==> src/rtl/fb_scanout.sv <==
// fb_scanout: framebuffer scan-out stage.
// Prefetches 32-bit framebuffer words from dp_ram port B into a small FIFO and
// hands them to the VGA timing logic one RGB332 byte per qualified pixel request.
// The read pipeline is two stages deep: the address sits on addr_r for one cycle
// (rd_vld_q), then the RAM data sits on din for one cycle (din_vld_q) and is
// written into the FIFO at the end of that cycle.
module fb_scanout #(
    parameter int H_ACTIVE   = 640,
    parameter int V_ACTIVE   = 480,
    parameter int ADDR_W     = 19,
    parameter int BASE_ADDR  = 0,
    parameter int FIFO_DEPTH = 4
) (
    input  logic              clk,
    input  logic              reset,
    input  logic              pix_en,
    input  logic              frame_start,
    input  logic              pix_req,
    output logic [ADDR_W-1:0] addr_r,
    input  logic [31:0]       din,
    output logic [7:0]        rgb,
    output logic              underrun,
    output logic              frame_done
);

    localparam int WORDS = (H_ACTIVE * V_ACTIVE) / 4;
    localparam int IDX_W = (WORDS > 1) ? $clog2(WORDS) : 1;
    localparam int PTR_W = (FIFO_DEPTH > 1) ? $clog2(FIFO_DEPTH) : 1;
    localparam int CNT_W = PTR_W + 1;
    localparam int OCC_W = CNT_W + 1;

    localparam logic [IDX_W-1:0]  LAST_IDX = IDX_W'(WORDS - 1);
    localparam logic [ADDR_W-1:0] BASE     = ADDR_W'(BASE_ADDR);
    localparam logic [OCC_W-1:0]  DEPTH_C  = OCC_W'(FIFO_DEPTH);

    localparam logic [1:0] S_IDLE  = 2'd0;
    localparam logic [1:0] S_FETCH = 2'd1;
    localparam logic [1:0] S_DONE  = 2'd2;

    logic [1:0]        state_q,      state_d;
    logic [ADDR_W-1:0] addr_r_q,     addr_r_d;
    logic [IDX_W-1:0]  word_idx_q,   word_idx_d;
    logic              rd_vld_q,     rd_vld_d;
    logic              din_vld_q,    din_vld_d;
    logic [1:0]        byte_sel_q,   byte_sel_d;
    logic [7:0]        rgb_q,        rgb_d;
    logic              underrun_q,   underrun_d;
    logic              frame_done_q, frame_done_d;
    logic [31:0]       fifo_mem_q [FIFO_DEPTH];
    logic [31:0]       fifo_mem_d [FIFO_DEPTH];
    logic [PTR_W-1:0]  rd_ptr_q,     rd_ptr_d;
    logic [PTR_W-1:0]  wr_ptr_q,     wr_ptr_d;
    logic [CNT_W-1:0]  count_q,      count_d;

    logic [1:0]        in_flight_s;
    logic [OCC_W-1:0]  occupancy_s;
    logic              fifo_empty_s;
    logic [31:0]       head_word_s;
    logic [7:0]        head_byte_s;
    logic              push_s;
    logic              pop_s;

    // Reads still travelling through the RAM pipeline count against FIFO space,
    // so a word is only requested when a slot is guaranteed on arrival.
    always_comb begin
        in_flight_s  = {1'b0, rd_vld_q} + {1'b0, din_vld_q};
        occupancy_s  = OCC_W'(count_q) + OCC_W'(in_flight_s);
        fifo_empty_s = (count_q == CNT_W'(0));
    end

    // Select the current byte of the FIFO head word, lowest byte first.
    always_comb begin
        head_word_s = fifo_mem_q[rd_ptr_q];
        case (byte_sel_q)
            2'd0:    head_byte_s = head_word_s[7:0];
            2'd1:    head_byte_s = head_word_s[15:8];
            2'd2:    head_byte_s = head_word_s[23:16];
            2'd3:    head_byte_s = head_word_s[31:24];
            default: head_byte_s = 8'd0;
        endcase
    end

    // Next-state logic: fetch FSM, read pipeline, pixel unpacking and FIFO pointers.
    always_comb begin
        state_d      = state_q;
        addr_r_d     = addr_r_q;
        word_idx_d   = word_idx_q;
        rd_vld_d     = rd_vld_q;
        din_vld_d    = din_vld_q;
        byte_sel_d   = byte_sel_q;
        rgb_d        = rgb_q;
        underrun_d   = underrun_q;
        frame_done_d = 1'b0;
        fifo_mem_d   = fifo_mem_q;
        rd_ptr_d     = rd_ptr_q;
        wr_ptr_d     = wr_ptr_q;
        count_d      = count_q;
        push_s       = 1'b0;
        pop_s        = 1'b0;

        if (frame_start) begin
            // Restart: flush FIFO, drop anything in the RAM pipeline, ignore any pop.
            state_d    = S_FETCH;
            word_idx_d = '0;
            rd_vld_d   = 1'b0;
            din_vld_d  = 1'b0;
            byte_sel_d = 2'd0;
            rd_ptr_d   = '0;
            wr_ptr_d   = '0;
            count_d    = '0;
        end else begin
            push_s    = din_vld_q;
            din_vld_d = rd_vld_q;
            rd_vld_d  = 1'b0;

            case (state_q)
                S_IDLE: begin
                    state_d = S_IDLE;
                end
                S_FETCH: begin
                    if (occupancy_s < DEPTH_C) begin
                        addr_r_d   = BASE + ADDR_W'(word_idx_q);
                        rd_vld_d   = 1'b1;
                        word_idx_d = word_idx_q + IDX_W'(1);
                        if (word_idx_q == LAST_IDX) begin
                            state_d = S_DONE;
                        end else begin
                            state_d = S_FETCH;
                        end
                    end else begin
                        state_d = S_FETCH;
                    end
                end
                S_DONE: begin
                    // Address stage empty means the last word is on din and lands now.
                    if (!rd_vld_q) begin
                        frame_done_d = 1'b1;
                        state_d      = S_IDLE;
                    end else begin
                        state_d = S_DONE;
                    end
                end
                default: begin
                    state_d = S_IDLE;
                end
            endcase

            if (pix_en) begin
                if (pix_req) begin
                    if (fifo_empty_s) begin
                        rgb_d      = 8'd0;
                        underrun_d = 1'b1;
                    end else begin
                        rgb_d      = head_byte_s;
                        byte_sel_d = byte_sel_q + 2'd1;
                        pop_s      = (byte_sel_q == 2'd3);
                    end
                end else begin
                    rgb_d = 8'd0;
                end
            end else begin
                rgb_d = rgb_q;
            end

            if (push_s) begin
                fifo_mem_d[wr_ptr_q] = din;
                wr_ptr_d             = wr_ptr_q + PTR_W'(1);
            end else begin
                wr_ptr_d = wr_ptr_q;
            end

            if (pop_s) begin
                rd_ptr_d = rd_ptr_q + PTR_W'(1);
            end else begin
                rd_ptr_d = rd_ptr_q;
            end

            case ({push_s, pop_s})
                2'b10:   count_d = count_q + CNT_W'(1);
                2'b01:   count_d = count_q - CNT_W'(1);
                default: count_d = count_q;
            endcase
        end
    end

    // State registers with synchronous active-low reset taking priority over all.
    always_ff @(posedge clk) begin
        if (!reset) begin
            state_q      <= S_IDLE;
            addr_r_q     <= BASE;
            word_idx_q   <= '0;
            rd_vld_q     <= 1'b0;
            din_vld_q    <= 1'b0;
            byte_sel_q   <= 2'd0;
            rgb_q        <= 8'd0;
            underrun_q   <= 1'b0;
            frame_done_q <= 1'b0;
            fifo_mem_q   <= '{default: 32'd0};
            rd_ptr_q     <= '0;
            wr_ptr_q     <= '0;
            count_q      <= '0;
        end else begin
            state_q      <= state_d;
            addr_r_q     <= addr_r_d;
            word_idx_q   <= word_idx_d;
            rd_vld_q     <= rd_vld_d;
            din_vld_q    <= din_vld_d;
            byte_sel_q   <= byte_sel_d;
            rgb_q        <= rgb_d;
            underrun_q   <= underrun_d;
            frame_done_q <= frame_done_d;
            fifo_mem_q   <= fifo_mem_d;
            rd_ptr_q     <= rd_ptr_d;
            wr_ptr_q     <= wr_ptr_d;
            count_q      <= count_d;
        end
    end

    assign addr_r     = addr_r_q;
    assign rgb        = rgb_q;
    assign underrun   = underrun_q;
    assign frame_done = frame_done_q;

endmodule
==> config.mk <==
export PLATFORM = asap7
export DESIGN_NAME = fb_scanout
export DESIGN_NICKNAME = d
export VERILOG_FILES = /design/src/rtl/fb_scanout.sv
export SDC_FILE = /design/constraint.sdc
export NUM_CORES = 1
export LEC_CHECK = 0
export ABC_AREA = 1
export BUFFER_PORTS_ARGS = -buffer_cell BUFx2_ASAP7_75t_R
export CAP_MARGIN = 0
export CORE_AREA = 1 1 12.9 22
export CORNER = BC
export CTS_CLUSTER_DIAMETER = 30
export DETAILED_ROUTE_END_ITERATION = 10
export DIE_AREA = 0 0 13.9 23
export HOLD_SLACK_MARGIN = 8.0
export PLACE_DENSITY = 0.85
export SYNTH_ARGS = -nofsm -noshare
export SYNTH_HDL_FRONTEND = slang
export SYNTH_SLANG_ARGS = --single-unit
export TNS_END_PERCENT = 10
==> constraint.sdc <==
# times in ps, capacitances in fF
create_clock -name clk -period 215 [get_ports clk]
set_input_delay 32.25 -clock clk [delete_from_list [all_inputs] [get_ports clk]]
set_output_delay 32.25 -clock clk [all_outputs]
set_load 5 [all_outputs]
==> impl_metrics.tcl <==
set metrics [dict create \
    status "complete, no violations" \
    final_cell_mix "185 x DFFHQNx1, 160 x BUFx2, 148 x NAND2x1" \
    drv_cap 0 \
    cts_buffers 17 \
    ys_ff_latch 185 \
    area_growth_pct 15.1 \
    p_sw_uw 630 \
    path_max_fanout 18 \
    stdcell_count 1319 \
    cp_cell_sequence "NAND2x2 > NAND3x1 > NAND2x2 > NOR2x2 > NAND2x2 > BUFx6f > OAI21x1 > BUFx2 > AOI21x1" \
    syn_inst 1023 \
    die_x_um 13.9 \
    crit_top_cell "NAND2x2" \
    cts_tree "built" \
    cts_resized 0 \
    period_share_pct 96.2 \
    synth_fa_ha_area_share_pct 0 \
    rsz0062_at_grt "false" \
    required_ps 269 \
    yosysSeqAreaShare_pct 40.4 \
    tightest_slew_ps 136 \
    cp.arrival_ps 261 \
    die-area_um2 320 \
    synth_area_um2 133 \
    synth-simple-area-share_pct 21.0 \
    min_period_ps 207 \
    crit_type "flip-flop to flip-flop" \
    grt_pass1_vias 8952 \
    path_buf_inv 2 \
    grt_pass1_wl_um 4350 \
    synth_top_area_share_pct 40.4 \
    p_leak_uw 0.0961 \
    finalSetupViolations 0 \
    setup_tns_ps 0 \
    synth_compound_area_share_pct 30.7 \
    crit_path_end_kind "flip-flop" \
    path_delay_family "simple AND/OR/NAND/NOR gates" \
    slowest_delay_ps 59 \
    timing.hold.worst.class "primary input to flip-flop" \
    swShare_pct 22.1 \
    synthXorXnorAreaFrac_pct 0.371 \
    grt_usage_pct 10.6 \
    ant_nets 0 \
    clockPowerShare_pct 47.6 \
    die_h_um 23 \
    hpwl_um 1710 \
    register_area_um2 53.9 \
    core_um2 246 \
    synth.distinct_cells 32 \
    synth_comb_area_leader "compound AO/OA/AOI/OAI gates" \
    viasPerCell 7.13 \
    ys_warn_count 1 \
    hold_depth 4 \
    r2r_end "addr_r[8]" \
    drive_gt1_share_pct 33.6 \
    nets 1189 \
    ir_drop_uv 9430 \
    hold_buffers 93 \
    port-buffer-count 63 \
    power.share.combinational_pct 6.1 \
    multi_input_area_um2 69.7 \
    dr.pass1.iters 3 \
    insertion_delay_ps 65 \
    ff2ff_setup_slack_ps 8 \
    critPathLaunchType "flip-flop" \
    htreeDepth 4 \
    grt_start_max_net_pins 84 \
    timing.fmax_mhz 4840 \
    rows 77 \
    cell_internal_pwr_uw 2220 \
    drt_iter0_drc 159 \
    powerDensity_mw_per_mm2 18600 \
    numClockSinks 185 \
    clockBufferDepth 2 \
    cts_setup_buffers 0 \
    wl_per_cell_um 2.05 \
    slew_viol_final 0 \
    overflow 0 \
    ioPinCount 66 \
    hold_start "din[3]" \
    path_clk_slew_ps 14 \
    vias 9400 \
    power_frac_seq_pct 46.3 \
    antenna_cells 0 \
    ctsRootBufferMaster "BUFx4" \
    crit_slowest_cell "DFFHQNx1" \
    finClkSkew_ps 4.45 \
    syn_avg_cell_area_um2 0.130 \
    yosysTopAreaCell "DFFHQNx1" \
    routed_wl_um 2710 \
    rr_startpoint "din_vld_q" \
    ff2ff_path_depth 9 \
    fillers 1176 \
    min_to "fifo_mem_q[3]" \
    fin_area_um2 154 \
    initial_core_util_pct 54.3 \
    synth_area_leaders "DFFHQNx1 40%, NAND2x1 9.7%, AOI21x1 9.1%, OA211x2 8.6%, AO21x1 7.1%" \
    drc 0 \
    dp.cells 1191 \
    synth_top_flop_cell "DFFHQNx1" \
    dpl-instance-area_um2 140 \
    fin_hold_ws_ps 11.1 \
    ys_async_sr_fraction_pct 0 \
    maxSlewHeadroom_pct 57.4 \
    hold_viol_final 0 \
    gp_congestion 0.537 \
    layout_commonest_cell "DFFHQNx1" \
]
## how the worst max path moves through the flow
| stage | start | endpoint | slack [ps] | cells after the start |
|---|---|---|---|---|
| after floorplan | count_q[0] | word_idx_q[1] | 29 | 9 |
| after global placement | count_q[0] | rgb[7] | 15 | 8 |
| after detailed placement | count_q[0] | rgb[7] | 12 | 8 |
| after CTS | count_q[0] | rgb[7] | 9 | 8 |
| after global routing | count_q[0] | rgb[7] | 1 | 8 |
| final | din_vld_q | addr_r[8] | 8 | 9 |
## area by class of cell
type	instances	area share, %
flip-flops and latches	185	35.1
clock buffers	26	3.99
repair buffers	188	9.69
tie cells	2	0.0569
inverters	76	2.22
clock inverters	6	0.664
multi-input cells	682	45.4
well taps	154	2.92
## cell usage after synthesis (2+ instances only)
library cell and n:
AO21x1 109, BUFx2 61, AOI21x1 104, AND3x1 9
AND2x2 40, NAND2x1 148, XOR2x2 2, NOR2x1 63
BUFx6f 5, OA21x2 7, BUFx3 10, OA211x2 98
OR4x1 6, NAND2x2 7, OAI21x1 62, INVx1 71
AND4x1 2, NAND3x1 6, NOR2x2 8, INVx2 4
DFFHQNx1 185, NOR3x1 6
## logic make-up after synthesis
kind of cell / after synthesis
flip-flops: 185
AND/OR/NAND/NOR: 299
buffers and inverters: 155
AO/OA/AOI/OAI: 380
other: 1
XOR/XNOR: 3
## per-layer routing
layer	routed length [um]	vias up	GRT usage, %
M1	-	3701	-
M2	895	5168	21.3
M3	1540	477	24.4
M4	214	54	2.31
M5	63	0	2.91
M6	0	0	0
M7	0	-	0
## tightest hold or removal path, cell delays in order
cell and delay [ps]:
BUFx2 10, BUFx2 14, AO21x1 15, AND2x2 14
## flip-flops by register name, indices dropped and copies added (netlist names)
signal / count
word_idx_q: 17
underrun: 1
frame_done: 1
count_q: 3
byte_sel_q: 2
fifo_mem_q: 128
wr_ptr_q: 2
din_vld_q: 1
rd_vld_q: 1
rd_ptr_q: 2
addr_r: 17
rgb: 8
state_q: 2
## through the flow
stage / power [uW] / setup WS, ps / util [%]
after floorplan: 1460 / 29.5 / -
after global placement: 1500 / 15.3 / 56.7
after detailed placement: 1500 / 12.4 / 56.7
after CTS: 2860 / 9.01 / 62.4
after global routing: 2900 / 1.29 / 62.5
final: 2850 / 8.23 / 62.5
## power by group through the flow
stage | combinational, uW | sequential, uW | clock [uW]
after floorplan | 96.8 | 1360 | 0
after global placement | 133 | 1360 | 0
after detailed placement | 134 | 1360 | 0
after CTS | 173 | 1320 | 1370
after global routing | 183 | 1320 | 1400
final | 175 | 1320 | 1360
No activity file was read; power rests on OpenSTA's default activity.
